==> config.mk <==
export PLATFORM = asap7
export DESIGN_NAME = jk_mod_counter
export DESIGN_NICKNAME = d
export VERILOG_FILES = /design/src/rtl/jk_mod_counter.sv
export SDC_FILE = /design/constraint.sdc
export NUM_CORES = 1
export LEC_CHECK = 0
export BUFFER_PORTS_ARGS = -buffer_cell BUFx2_ASAP7_75t_R
export CAP_MARGIN = 5
export CELL_PAD_IN_SITES_DETAIL_PLACEMENT = 1
export CELL_PAD_IN_SITES_GLOBAL_PLACEMENT = 1
export CORE_UTILIZATION = 36
export CORNER = BC
export DETAILED_ROUTE_END_ITERATION = 12
export HOLD_SLACK_MARGIN = 8.0
export PLACE_DENSITY_LB_ADDON = 0.3
export SYNTH_ARGS = -nofsm -noshare
export SYNTH_HDL_FRONTEND = slang
export SYNTH_SLANG_ARGS = --single-unit
==> constraint.sdc <==
# times in ps, capacitances in fF
create_clock -name clk -period 180 [get_ports clk]
set_clock_uncertainty 5 [all_clocks]
set_input_delay 0 -clock clk [delete_from_list [all_inputs] [get_ports clk]]
set_output_delay 0 -clock clk [all_outputs]
set_load 3 [all_outputs]
==> src/rtl/jk_mod_counter.sv <==
// Modulo-N register with per-bit JK, up/down count and clamped load modes.
// Flags a sticky error whenever the state would leave the 0..MODULUS-1 range.
module jk_mod_counter #(
    parameter int              WIDTH   = 8,
    parameter longint unsigned MODULUS = 256,
    parameter int              RST_VAL = 0
) (
    input  logic             clk,
    input  logic             rst,
    input  logic             en,
    input  logic [1:0]       mode,
    input  logic [WIDTH-1:0] j,
    input  logic [WIDTH-1:0] k,
    input  logic [WIDTH-1:0] d,
    input  logic             clr_err,
    output logic [WIDTH-1:0] q,
    output logic [WIDTH-1:0] q_bar,
    output logic             tc,
    output logic             wrap,
    output logic             err
);

    // MODULUS may equal 2^WIDTH, so range checks use one extra bit.
    localparam logic [WIDTH:0]   MOD_EXT = (WIDTH+1)'(MODULUS);
    localparam logic [WIDTH-1:0] MAX_Q   = WIDTH'(MODULUS - 64'd1);
    localparam logic [WIDTH-1:0] RST_Q   = WIDTH'(RST_VAL);
    localparam logic [WIDTH-1:0] ZERO_Q  = {WIDTH{1'b0}};
    localparam logic [WIDTH-1:0] ONE_Q   = {{(WIDTH-1){1'b0}}, 1'b1};

    logic [WIDTH-1:0] q_next;
    logic [WIDTH-1:0] jk_result;
    logic             wrap_next;
    logic             err_set;
    logic             q_oor;
    logic             jk_oor;
    logic             d_oor;

    assign jk_result = (j & ~q) | (~k & q);
    assign q_oor     = ({1'b0, q} >= MOD_EXT);
    assign jk_oor    = ({1'b0, jk_result} >= MOD_EXT);
    assign d_oor     = ({1'b0, d} >= MOD_EXT);

    assign tc = en && (((mode == 2'b01) && (q == MAX_Q)) ||
                       ((mode == 2'b10) && (q == ZERO_Q)));

    // Next-state selection for q plus the wrap and error events it produces.
    always_comb begin
        q_next    = q;
        wrap_next = 1'b0;
        err_set   = 1'b0;
        if (en) begin
            case (mode)
                2'b00: begin
                    q_next  = jk_result;
                    err_set = jk_oor;
                end
                2'b01: begin
                    if (q_oor) begin
                        q_next  = ZERO_Q;
                        err_set = 1'b1;
                    end else if (q == MAX_Q) begin
                        q_next    = ZERO_Q;
                        wrap_next = 1'b1;
                    end else begin
                        q_next = q + ONE_Q;
                    end
                end
                2'b10: begin
                    if (q_oor) begin
                        q_next  = ZERO_Q;
                        err_set = 1'b1;
                    end else if (q == ZERO_Q) begin
                        q_next    = MAX_Q;
                        wrap_next = 1'b1;
                    end else begin
                        q_next = q - ONE_Q;
                    end
                end
                2'b11: begin
                    if (d_oor) begin
                        q_next  = MAX_Q;
                        err_set = 1'b1;
                    end else begin
                        q_next = d;
                    end
                end
                default: begin
                    q_next = q;
                end
            endcase
        end else begin
            q_next = q;
        end
    end

    // State and flag registers; q_bar is loaded alongside q so it never skews.
    always_ff @(posedge clk or posedge rst) begin
        if (rst) begin
            q     <= RST_Q;
            q_bar <= ~RST_Q;
            wrap  <= 1'b0;
            err   <= 1'b0;
        end else begin
            q     <= q_next;
            q_bar <= ~q_next;
            wrap  <= wrap_next;
            if (err_set) begin
                err <= 1'b1;
            end else if (clr_err) begin
                err <= 1'b0;
            end else begin
                err <= err;
            end
        end
    end

endmodule

==> metrics.txt, run 1 <==
# TYPE chip_impl_metric gauge
chip_impl_metric{name="grt_pass1_wl",unit="µm"} 897
chip_impl_info{name="cts_root_buf",value="BUFx2"} 1
chip_impl_metric{name="antennaDiodeCount",unit=""} 0
chip_impl_metric{name="netlist_instances",unit=""} 160
chip_impl_metric{name="yosysWarnings",unit=""} 1
chip_impl_metric{name="place_ws",unit="ps"} -11.2
chip_impl_info{name="crit_path_top_delay_cell",value="DFFASRHQNx1"} 1
chip_impl_metric{name="dp_cells",unit=""} 285
chip_impl_metric{name="final_max_slew_viol_count",unit=""} 0
chip_impl_metric{name="chipHeight",unit="µm"} 9.47
chip_impl_info{name="final_common_cell",value="BUFx2"} 1
chip_impl_metric{name="internal_power",unit="mW"} 0.365
chip_impl_metric{name="first_pass_iters",unit=""} 3
chip_impl_metric{name="fillers",unit=""} 441
chip_impl_metric{name="place.gp.congestion",unit=""} 0.521
chip_impl_info{name="hold_path.class",value="primary input to asynchronous set/reset pin"} 1
chip_impl_metric{name="layoutNonFillerInstCount",unit=""} 337
chip_impl_metric{name="share_clk_of_total_power",unit="%"} 12.9
chip_impl_metric{name="wl_m2",unit="µm"} 193
chip_impl_metric{name="maxSlewHeadroom",unit="%"} 74.5
chip_impl_metric{name="numCtsBuffers",unit=""} 3
chip_impl_metric{name="grt_max_degree",unit=""} 17
chip_impl_metric{name="via_count",unit=""} 1952
chip_impl_metric{name="hold_ws",unit="ps"} 7.23
chip_impl_metric{name="hpwlAfterDp",unit="µm"} 390
chip_impl_metric{name="initial_core_util",unit="%"} 37.3
chip_impl_metric{name="drc",unit=""} 0
chip_impl_metric{name="overall_global_routing_usage",unit="%"} 7.94
chip_impl_metric{name="ctsLongestPathBuffers",unit=""} 2
chip_impl_metric{name="synthDistinctLibCells",unit=""} 37
chip_impl_metric{name="layout_worst_path_cycle_share",unit="%"} 112
chip_impl_metric{name="dpl_cell_area",unit="µm²"} 26.4
chip_impl_metric{name="synth_seq_cells",unit=""} 17
chip_impl_metric{name="die_area",unit="µm²"} 89.7
chip_impl_metric{name="crit_path_max_fanout",unit=""} 2
chip_impl_metric{name="first_global_vias",unit=""} 1974
chip_impl_metric{name="detailedRoute.firstIterationViolations",unit=""} 24
chip_impl_metric{name="crit_path_max_incr_delay",unit="ps"} 46
chip_impl_metric{name="setup-tns-final",unit="ps"} -150
chip_impl_metric{name="numClockSinks",unit=""} 17
chip_impl_metric{name="wirelength",unit="µm"} 553
chip_impl_info{name="critical_path.cell_chain",value="OR5x1 > OR3x2 > BUFx3 > NOR3x1 > OA21x2 > BUFx6f"} 1
chip_impl_metric{name="area_occupied_by_multi_input_gates",unit="µm²"} 11.2
chip_impl_metric{name="layout-area-overhead-vs-synth",unit="%"} 53.7
chip_impl_metric{name="synth.cell_area",unit="µm²"} 20.1
chip_impl_info{name="critPathKind",value="flip-flop to output pin"} 1
chip_impl_metric{name="post_route_cells_drive_above_1_share",unit="%"} 54.1
chip_impl_metric{name="final_count_of_negative_setup_slack_endpoints",unit=""} 11
chip_impl_metric{name="finish.net_count",unit=""} 314
chip_impl_info{name="synth.area.top_cells",value="DFFASRHQNx1 (32%), AO21x1 (7.4%), INVx1 (4.8%)"} 1
chip_impl_metric{name="finalHoldViolations",unit=""} 0
chip_impl_metric{name="power.switching_fraction",unit="%"} 39.0
chip_impl_metric{name="timing.final.crit_period",unit="ps"} 202
chip_impl_metric{name="ctsHtreeMaxLevel",unit=""} 1
chip_impl_metric{name="power.share.sequential",unit="%"} 28.9
chip_impl_metric{name="stdcell_area",unit="µm²"} 30.9
chip_impl_metric{name="placement_rows",unit=""} 27
chip_impl_metric{name="gr-total-overflow",unit=""} 0
chip_impl_metric{name="wl_per_cell",unit="µm"} 1.64
chip_impl_info{name="grt_setup_unrepaired",value="true"} 1
chip_impl_info{name="ys.flop_type",value="DFFASRHQNx1"} 1
chip_impl_metric{name="avgSynthCellArea",unit="µm²"} 0.126
chip_impl_metric{name="io_buffers",unit=""} 46
chip_impl_metric{name="totalPowerFinal",unit="mW"} 0.599
chip_impl_metric{name="seq_area",unit="µm²"} 6.44
chip_impl_metric{name="worstRegToRegCells",unit=""} 8
chip_impl_info{name="failed_checks",value="negative setup slack"} 1
chip_impl_metric{name="route.m3.wl",unit="µm"} 294
chip_impl_metric{name="final_critical_path_setup_slack",unit="ps"} -22.0
chip_impl_metric{name="maxcap_violations",unit=""} 0
chip_impl_metric{name="top_level_i_o_count",unit=""} 49
chip_impl_metric{name="timing.critical_path.arrival",unit="ps"} 197
chip_impl_info{name="crit_path_start_kind",value="flip-flop"} 1
chip_impl_metric{name="worstSkewPairLatency",unit="ps"} 33
chip_impl_info{name="setup.worst_path.end_class",value="output pin"} 1
chip_impl_metric{name="placeableCoreArea",unit="µm²"} 53.9
chip_impl_metric{name="clock_pin_slew_worst_setup_and_hold_paths",unit="ps"} 24
chip_impl_metric{name="power_density",unit="mW/mm²"} 19400
chip_impl_metric{name="synth-seq-area-share",unit="%"} 32.1
chip_impl_metric{name="net-switching-power",unit="mW"} 0.234
chip_impl_info{name="netlist.top_cell.by_area",value="DFFASRHQNx1"} 1
chip_impl_metric{name="vdd.ir_drop.worst",unit="V"} 0.00372
chip_impl_metric{name="max_freq",unit="MHz"} 4950
chip_impl_metric{name="antenna_left",unit=""} 0
chip_impl_metric{name="total_leakage_power",unit="nW"} 16.6
chip_impl_metric{name="synth_top_area_share",unit="%"} 32.1
chip_impl_metric{name="dr_wl_m4",unit="µm"} 46
chip_impl_info{name="mostFrequentLayoutCells",value="BUFx2 (83), BUFx3 (31), INVx1 (21)"} 1
chip_impl_metric{name="utilization",unit="%"} 57.3
chip_impl_metric{name="combinational_share_of_power",unit="%"} 58.2
chip_impl_metric{name="postSynth.asyncResetShare",unit="%"} 100
chip_impl_metric{name="worstPathRequired",unit="ps"} 175
chip_impl_metric{name="chipWidth",unit="µm"} 9.47
chip_impl_metric{name="detail_route.vias_per_cell",unit=""} 5.79
chip_impl_info{name="clock_tree_from_tritoncts",value="built"} 1
chip_impl_metric{name="max_slew.worst_pin.slew",unit="ps"} 81.5
chip_impl_info{name="run_status",value="finished, violations left"} 1
==> synthesized netlist by cell type (all sizes together) (2+ instances only) <==
library cell,instances
OA211,3
AO32,2
AOI211,2
BUF,14
AO21,18
OR5,2
OR2,3
OR3,4
AO221,5
DFFASRHQN,17
AOI21,8
AOI221,2
OA21,6
OAI21,6
NAND2,9
NOR2,8
OR4,3
AND3,6
XNOR2,2
INV,24
AND2,8
==> path summary, 6_finish.rpt <==
check	start	to	slack, ps
max	q[4]	tc	-22
min	rst	q_bar[6]	7
max reg2reg	q[2]	q_bar[5]	-22
min reg2reg	q[4]	q[4]	55
max in group asynchronous	rst	wrap	120
min in group clk	j[1]	q_bar[1]	8
==> layer usage <==
layer	vias to the layer above	GRT usage, %	share of wire, %
M3	99	18.0	53
M2	1057	15.6	35
M5	0	2.08	3.1
M4	21	2.36	8.3
M7	-	0	0
M1	775	-	-
M6	0	0	0
==> critical path, delay by kind of cell, from the launching register on <==
family,cells,cell delay [ps]
AO/OA/AOI/OAI,1,19
flip-flops,1,46
buffers and inverters,2,27
AND/OR/NAND/NOR,3,70
==> sequential cells by signal, summed over array words and instances, names as in the netlist <==
signal  count
q_bar       8
wrap        1
q           8
==> power groups by stage <==
stage,Clock [mW],Sequential [mW],Combinational (mW)
after global placement,0,0.179,0.287
after CTS,0.0779,0.173,0.333
final,0.0775,0.173,0.348
after floorplan,0,0.172,0.220
after detailed placement,0,0.179,0.289
after global routing,0.0805,0.175,0.364
==> layout make-up <==
class                   count  area share, %
well taps                  54           5.10
multi-input cells         103           36.2
clock buffers               4          0.944
repair buffers            117           30.7
flip-flops and latches     17           20.9
tie cells                  18           2.55
inverters                  24           3.59
==> cell families (layout without fill, tap and decap cells) <==
family / after synthesis / count (layout) / share of synthesized area [%]
buf+inv: 38 / 145 / 12.2
compound gates: 54 / 54 / 30.8
flops: 17 / 17 / 32.1
other cells: 2 / 18 / 0.435
xor+xnor: 2 / 2 / 1.60
simple gates: 47 / 47 / 22.9
==> what timing repair did <==
action / in CTS / in global routing
setup buffers: 9 / 4
cloned: 0 / 0
pin swaps: 13 / 6
endpoints found under the hold margin: 27 / 1
gates resized for setup: 8 / 7
hold buffers: 35 / 1
setup endpoints to repair: 13 / 15
Note: power is estimated with default switching activity, not from simulation.
==> run 2, diff against run 1 <==
--- a/config.mk
+++ b/config.mk
@@ -9,11 +9,12 @@
 export CAP_MARGIN = 5
 export CELL_PAD_IN_SITES_DETAIL_PLACEMENT = 1
 export CELL_PAD_IN_SITES_GLOBAL_PLACEMENT = 1
-export CORE_UTILIZATION = 36
+export CORE_UTILIZATION = 40
 export CORNER = BC
 export DETAILED_ROUTE_END_ITERATION = 12
 export HOLD_SLACK_MARGIN = 8.0
 export PLACE_DENSITY_LB_ADDON = 0.3
+export RECOVER_POWER = 100
 export SYNTH_ARGS = -nofsm -noshare
 export SYNTH_HDL_FRONTEND = slang
 export SYNTH_SLANG_ARGS = --single-unit
==> constraint.sdc (replaced) <==
# times in ps, capacitances in fF
create_clock -name clk -period 210 [get_ports clk]
set_clock_uncertainty 5 [all_clocks]
set_input_delay 0 -clock clk [delete_from_list [all_inputs] [get_ports clk]]
set_output_delay 0 -clock clk [all_outputs]
set_load 3 [all_outputs]
==> metrics.txt, run 2 (synthesis results as in run 1) <==
# TYPE chip_impl_metric gauge
chip_impl_info{name="hold_path.class",value="primary input to flip-flop"} 1
chip_impl_metric{name="final_count_of_negative_setup_slack_endpoints",unit=""} 0
chip_impl_metric{name="internal_power",unit="mW"} 0.303
chip_impl_metric{name="timing.critical_path.arrival",unit="ps"} 227
chip_impl_info{name="global_route.peak_usage_layer",value="M3"} 1
chip_impl_metric{name="place.gp.congestion",unit=""} 0.510
chip_impl_metric{name="layout_worst_path_cycle_share",unit="%"} 99.7
chip_impl_metric{name="gr-total-overflow",unit=""} 0
chip_impl_metric{name="seq_area",unit="µm²"} 6.44
chip_impl_metric{name="combinational_share_of_power",unit="%"} 50.3
chip_impl_metric{name="placeableCoreArea",unit="µm²"} 47.4
chip_impl_metric{name="detailedRoute.firstIterationViolations",unit=""} 58
chip_impl_metric{name="via_count",unit=""} 1884
chip_impl_info{name="critical_path.cell_chain",value="OR5x1 > OA211x2 > OR2x2 > AO32x1 > NAND3x1 > BUFx2"} 1
chip_impl_metric{name="numClockSinks",unit=""} 17
chip_impl_metric{name="wl_per_cell",unit="µm"} 1.82
chip_impl_metric{name="share_clk_of_total_power",unit="%"} 19.2
chip_impl_metric{name="route.m3.wl",unit="µm"} 291
chip_impl_metric{name="cp.buffers_inverters",unit=""} 1
chip_impl_info{name="run_status",value="complete, no violations"} 1
chip_impl_metric{name="antennaDiodeCount",unit=""} 0
chip_impl_metric{name="net-switching-power",unit="mW"} 0.196
chip_impl_metric{name="max_slew.worst_pin.slew",unit="ps"} 129
chip_impl_metric{name="dpl_cell_area",unit="µm²"} 25.0
chip_impl_info{name="crit_path_start_kind",value="flip-flop"} 1
chip_impl_metric{name="antenna_left",unit=""} 0
chip_impl_metric{name="top_level_i_o_count",unit=""} 49
chip_impl_metric{name="post_route_cells_drive_above_1_share",unit="%"} 48.0
chip_impl_metric{name="power.share.sequential",unit="%"} 30.5
chip_impl_info{name="cts_root_buf",value="BUFx2"} 1
chip_impl_metric{name="worstSkewPairLatency",unit="ps"} 34
chip_impl_metric{name="total_leakage_power",unit="nW"} 13.7
chip_impl_metric{name="finalHoldViolations",unit=""} 0
chip_impl_metric{name="initial_core_util",unit="%"} 42.4
chip_impl_metric{name="maxSlewHeadroom",unit="%"} 59.6
chip_impl_metric{name="finish.net_count",unit=""} 285
chip_impl_metric{name="area_occupied_by_multi_input_gates",unit="µm²"} 11.1
chip_impl_metric{name="dr_wl_m4",unit="µm"} 55
chip_impl_metric{name="ctsLongestPathBuffers",unit=""} 2
chip_impl_metric{name="ctsHtreeMaxLevel",unit=""} 1
chip_impl_metric{name="wl_m2",unit="µm"} 179
chip_impl_metric{name="power.switching_fraction",unit="%"} 39.3
chip_impl_info{name="critPathKind",value="flip-flop to flip-flop"} 1
chip_impl_metric{name="use_m4",unit="%"} 2.90
chip_impl_metric{name="crit_path_max_incr_delay",unit="ps"} 49
chip_impl_metric{name="vdd.ir_drop.worst",unit="V"} 0.00301
chip_impl_info{name="mostFrequentLayoutCells",value="BUFx2 (84), INVx1 (22), AO21x1 (17), DFFASRHQNx1 (17), TIEHIx1 (17)"} 1
chip_impl_info{name="registers_with_the_most_flip_flops",value="q (8), q_bar (8), wrap (1)"} 1
chip_impl_metric{name="placement_rows",unit=""} 25
chip_impl_metric{name="die_area",unit="µm²"} 82.6
chip_impl_metric{name="final_max_slew_viol_count",unit=""} 0
chip_impl_metric{name="grt_pass1_wl",unit="µm"} 878
chip_impl_metric{name="crit_path_max_fanout",unit=""} 3
chip_impl_metric{name="overall_global_routing_usage",unit="%"} 8.70
chip_impl_metric{name="hpwlAfterDp",unit="µm"} 397
chip_impl_info{name="timing.critical_path.max_delay_family",value="simple AND/OR/NAND/NOR gates"} 1
chip_impl_info{name="grt_setup_unrepaired",value="false"} 1
chip_impl_metric{name="max_freq",unit="MHz"} 4780
chip_impl_metric{name="first_global_vias",unit=""} 1936
chip_impl_metric{name="drc",unit=""} 0
chip_impl_info{name="final_common_cell",value="BUFx2"} 1
chip_impl_metric{name="clock_pin_slew_worst_setup_and_hold_paths",unit="ps"} 25
chip_impl_metric{name="chipHeight",unit="µm"} 9.09
chip_impl_metric{name="numCtsBuffers",unit=""} 3
chip_impl_metric{name="first_pass_iters",unit=""} 4
chip_impl_metric{name="io_buffers",unit=""} 46
chip_impl_metric{name="hold_ws",unit="ps"} 8.72
chip_impl_info{name="crit_path_top_delay_cell",value="DFFASRHQNx1"} 1
chip_impl_metric{name="wirelength",unit="µm"} 552
chip_impl_metric{name="layout-area-overhead-vs-synth",unit="%"} 38.7
chip_impl_metric{name="worstPathRequired",unit="ps"} 228
chip_impl_metric{name="m3_usage",unit="%"} 19.8
chip_impl_metric{name="power_density",unit="mW/mm²"} 17900
chip_impl_info{name="clock_tree_from_tritoncts",value="built"} 1
chip_impl_metric{name="timing.final.crit_period",unit="ps"} 209
chip_impl_metric{name="maxcap_violations",unit=""} 0
chip_impl_info{name="setup.worst_path.end_class",value="flip-flop"} 1
chip_impl_metric{name="grt.m2_usage",unit="%"} 16.2
chip_impl_metric{name="setup-tns-final",unit="ps"} 0
chip_impl_metric{name="chipWidth",unit="µm"} 9.09
chip_impl_metric{name="fillers",unit=""} 398
chip_impl_metric{name="stdcell_area",unit="µm²"} 27.9
chip_impl_metric{name="detail_route.vias_per_cell",unit=""} 6.20
chip_impl_metric{name="grt_max_degree",unit=""} 18
[run 2: path summary, 6_finish.rpt]
path	start	endpoint	slack, ps	depth (start not counted)
worst max-delay path	q[0]	q_bar[6]	0.6	6
worst min-delay path	j[1]	q_bar[1]	9	5
worst max register to register	q[0]	q_bar[6]	0.6	6
worst min register to register	q[7]	q[7]	55	1
max in group asynchronous	rst	q_bar[0]	138	4
min in group asynchronous	rst	wrap	11	4
[run 2: metal layers]
metal / part of all wire [%] / vias up
M1: - / 717
M6: 0 / 0
M7: 0 / -
M5: 4.7 / 0
M4: 10 / 30
M3: 53 / 113
M2: 32 / 1024
[run 2: worst reg2reg max path, stage delays in order (launching register included)]
cell and delay [ps]:
DFFASRHQNx1 49, OR5x1 42, OA211x2 31, OR2x2 18, AO32x1 26, NAND3x1 11, BUFx2 15
[run 2: per-stage QoR]
step	util, %	instances	setup slack, ps	power, mW
3_5_place_dp	52.7	266	11.0	0.384
2_1_floorplan	-	176	12.9	0.335
6_report	58.9	304	0.626	0.499
4_1_cts	58.6	302	0.990	0.498
3_3_place_gp	52.7	266	14.1	0.379
5_1_grt	58.9	304	0.135	0.515
[run 2: timing repair]
item                                    in CTS  in global routing
setup buffers                                1                  2
resized for setup                            0                  1
hold endpoints to repair                    32                  0
endpoints found under the setup margin       1                  2
hold buffers                                31                  0
pin swaps                                    0                  2
[run 2: area by class of cell]
class                           instances  share of cell area [%]
Timing Repair Buffer                   88                    23.4
Clock buffer                            4                    1.62
Sequential cell                        17                    23.1
Inverter                               24                    3.92
Tie cell                               18                    2.82
Multi-Input combinational cell        103                    39.9
Tap cell                               50                    5.23
[run 2: power groups by stage]
stage               logic, mW  registers (mW)  clock network [mW]
finish                  0.251           0.152              0.0959
CTS                     0.250           0.152              0.0949
global route            0.261           0.154              0.0998
detailed placement      0.228           0.156                   0
global placement        0.224           0.156                   0
floorplan               0.188           0.147                   0
==> run 3, diff against run 2 <==
--- a/config.mk
+++ b/config.mk
@@ -13,7 +13,7 @@
 export CORNER = BC
 export DETAILED_ROUTE_END_ITERATION = 12
 export HOLD_SLACK_MARGIN = 8.0
-export PLACE_DENSITY_LB_ADDON = 0.3
+export PLACE_DENSITY = 0.82
 export RECOVER_POWER = 100
 export SYNTH_ARGS = -nofsm -noshare
 export SYNTH_HDL_FRONTEND = slang
==> metrics.txt, run 3 (synthesis results as in run 1) <==
# TYPE chip_impl_metric gauge
chip_impl_metric{name="wl_m2",unit="µm"} 182
chip_impl_metric{name="place.gp.congestion",unit=""} 0.500
chip_impl_metric{name="clock_pin_slew_worst_setup_and_hold_paths",unit="ps"} 22
chip_impl_metric{name="final_critical_path_setup_slack",unit="ps"} 6.56
chip_impl_metric{name="grt_pass1_wl",unit="µm"} 867
chip_impl_info{name="clock_tree_from_tritoncts",value="built"} 1
chip_impl_metric{name="post_route_cells_drive_above_1_share",unit="%"} 47.8
chip_impl_info{name="grt_setup_unrepaired",value="false"} 1
chip_impl_metric{name="finish.net_count",unit=""} 286
chip_impl_metric{name="ctsHtreeMaxLevel",unit=""} 1
chip_impl_metric{name="antenna_left",unit=""} 0
chip_impl_metric{name="cts_resized",unit=""} 0
chip_impl_metric{name="top_level_i_o_count",unit=""} 49
chip_impl_metric{name="total_leakage_power",unit="nW"} 13.5
chip_impl_metric{name="io_buffers",unit=""} 46
chip_impl_info{name="run_status",value="complete, no violations"} 1
chip_impl_metric{name="worstPathRequired",unit="ps"} 205
chip_impl_metric{name="route.m3.wl",unit="µm"} 268
chip_impl_metric{name="first_pass_iters",unit=""} 4
chip_impl_metric{name="final_max_slew_viol_count",unit=""} 0
chip_impl_metric{name="placeableCoreArea",unit="µm²"} 47.4
chip_impl_metric{name="wirelength",unit="µm"} 529
chip_impl_metric{name="timing.final.crit_period",unit="ps"} 203
chip_impl_metric{name="hpwlAfterDp",unit="µm"} 385
chip_impl_metric{name="placement_rows",unit=""} 25
chip_impl_metric{name="maxSlewHeadroom",unit="%"} 61.2
chip_impl_metric{name="timing.critical_path.arrival",unit="ps"} 198
chip_impl_metric{name="stdcell_area",unit="µm²"} 27.8
chip_impl_metric{name="vdd.ir_drop.worst",unit="V"} 0.00280
chip_impl_metric{name="dpl_cell_area",unit="µm²"} 25.0
chip_impl_metric{name="first_global_vias",unit=""} 1892
chip_impl_metric{name="seq_area",unit="µm²"} 6.44
chip_impl_metric{name="max_slew.worst_pin.slew",unit="ps"} 124
chip_impl_info{name="mostFrequentLayoutCells",value="BUFx2 (86), INVx1 (22), AO21x1 (17), DFFASRHQNx1 (17), TIEHIx1 (17)"} 1
chip_impl_metric{name="setup-tns-final",unit="ps"} 0
chip_impl_info{name="hold_start",value="j[1]"} 1
chip_impl_metric{name="numClockSinks",unit=""} 17
chip_impl_metric{name="initial_core_util",unit="%"} 42.4
chip_impl_metric{name="chipWidth",unit="µm"} 9.09
chip_impl_metric{name="die_area",unit="µm²"} 82.6
chip_impl_info{name="crit_path_start_kind",value="flip-flop"} 1
chip_impl_metric{name="grt_max_degree",unit=""} 18
chip_impl_metric{name="power_density",unit="mW/mm²"} 16800
chip_impl_metric{name="ctsLongestPathBuffers",unit=""} 2
chip_impl_metric{name="wl_per_cell",unit="µm"} 1.73
chip_impl_metric{name="drc",unit=""} 0
chip_impl_metric{name="dp_cells",unit=""} 266
chip_impl_metric{name="chipHeight",unit="µm"} 9.09
chip_impl_metric{name="dr_wl_m4",unit="µm"} 55
chip_impl_metric{name="worstSkewPairLatency",unit="ps"} 33
chip_impl_info{name="hold_path.class",value="primary input to flip-flop"} 1
chip_impl_metric{name="crit_path_max_incr_delay",unit="ps"} 49
chip_impl_metric{name="detail_route.vias_per_cell",unit=""} 6.04
chip_impl_metric{name="max_freq",unit="MHz"} 4920
chip_impl_info{name="critical_path.cell_chain",value="AND4x1 > AND5x2 > OA21x2 > BUFx2"} 1
chip_impl_metric{name="crit_path_max_fanout",unit=""} 8
chip_impl_metric{name="layoutNonFillerInstCount",unit=""} 305
chip_impl_metric{name="gr-total-overflow",unit=""} 0
chip_impl_info{name="final_common_cell",value="BUFx2"} 1
chip_impl_info{name="cts_root_buf",value="BUFx2"} 1
chip_impl_metric{name="place_ws",unit="ps"} 7.40
chip_impl_info{name="crit_path_start",value="q[1]"} 1
chip_impl_metric{name="numCtsBuffers",unit=""} 3
chip_impl_metric{name="finalHoldViolations",unit=""} 0
chip_impl_metric{name="fillers",unit=""} 386
chip_impl_metric{name="detailedRoute.firstIterationViolations",unit=""} 35
chip_impl_metric{name="totalPowerFinal",unit="mW"} 0.466
chip_impl_info{name="critPathKind",value="flip-flop to output pin"} 1
chip_impl_metric{name="layout-area-overhead-vs-synth",unit="%"} 38.2
chip_impl_info{name="crit_path_top_delay_cell",value="DFFASRHQNx1"} 1
chip_impl_metric{name="antennaDiodeCount",unit=""} 0
chip_impl_info{name="top_layer",value="M5"} 1
chip_impl_info{name="timing.rr.start",value="q[0]"} 1
chip_impl_metric{name="final_count_of_negative_setup_slack_endpoints",unit=""} 0
chip_impl_metric{name="overall_global_routing_usage",unit="%"} 8.46
chip_impl_metric{name="maxcap_violations",unit=""} 0
chip_impl_metric{name="layout_worst_path_cycle_share",unit="%"} 96.9
chip_impl_metric{name="via_count",unit=""} 1841
chip_impl_metric{name="setup.reg_to_reg.worst_slack",unit="ps"} 7
chip_impl_info{name="setup.worst_path.end_class",value="output pin"} 1
chip_impl_info{name="registers_with_the_most_flip_flops",value="q (8), q_bar (8), wrap (1)"} 1
chip_impl_metric{name="area_occupied_by_multi_input_gates",unit="µm²"} 11.1
[run 3: cell count changes in the layout (fill, tap and decap cells not counted), sizes merged]
cell,delta
BUF,+1
[run 3: cell type report]
class	count	share of cell area [%]
Clock buffer	4	1.05
Inverter	24	3.93
Multi-Input combinational cell	103	40.0
Sequential cell	17	23.2
Tap cell	50	5.25
Tie cell	18	2.83
Timing Repair Buffer	89	23.7
[run 3: path summary, 6_finish.rpt]
| check | end | depth (start not counted) |
|---|---|---|
| max in group asynchronous | q_bar[0] | 4 |
| max reg2reg | q_bar[4] | 6 |
| min | q_bar[1] | 5 |
| min reg2reg | q[4] | 2 |
| min in group asynchronous | q[7] | 4 |
| max | tc | 4 |
[run 3: worst max-delay path, delay by kind of cell, from the launching register on]
kind / cells / cell delay [ps]
DFF: 1 / 49
AOI/OAI and AO/OA: 1 / 18
buffers and inverters: 1 / 17
and+or+nand+nor: 2 / 80
[run 3: repair_timing]
action | 4_1_cts | 5_1_grt
setup buffers | 1 | 2
hold buffers | 32 | 0
hold endpoints to repair | 32 | 0
pin swaps | 0 | 2
setup endpoints to repair | 1 | 1
[run 3: report_power, final]
part / total, mW / switching (mW) / internal [mW]
Sequential: 0.152 / 0.0189 / 0.134
Clock: 0.0654 / 0.0399 / 0.0255
Combinational: 0.248 / 0.131 / 0.116
[run 3: stage by stage]
step | hold slack [ps] | util, %
finish | 10.3 | 58.6
global route | 12.8 | 58.6
CTS | 8.90 | 58.4
detailed placement | 16.8 | 52.7
global placement | 16.2 | 52.7
floorplan | 7.13 | -
[run 3: per-layer routing]
layer	vias to the layer above	global-route usage [%]
M7	-	0
M6	0	0
M5	0	3.03
M4	20	2.48
M3	108	18.3
M2	994	17.1
M1	719	-
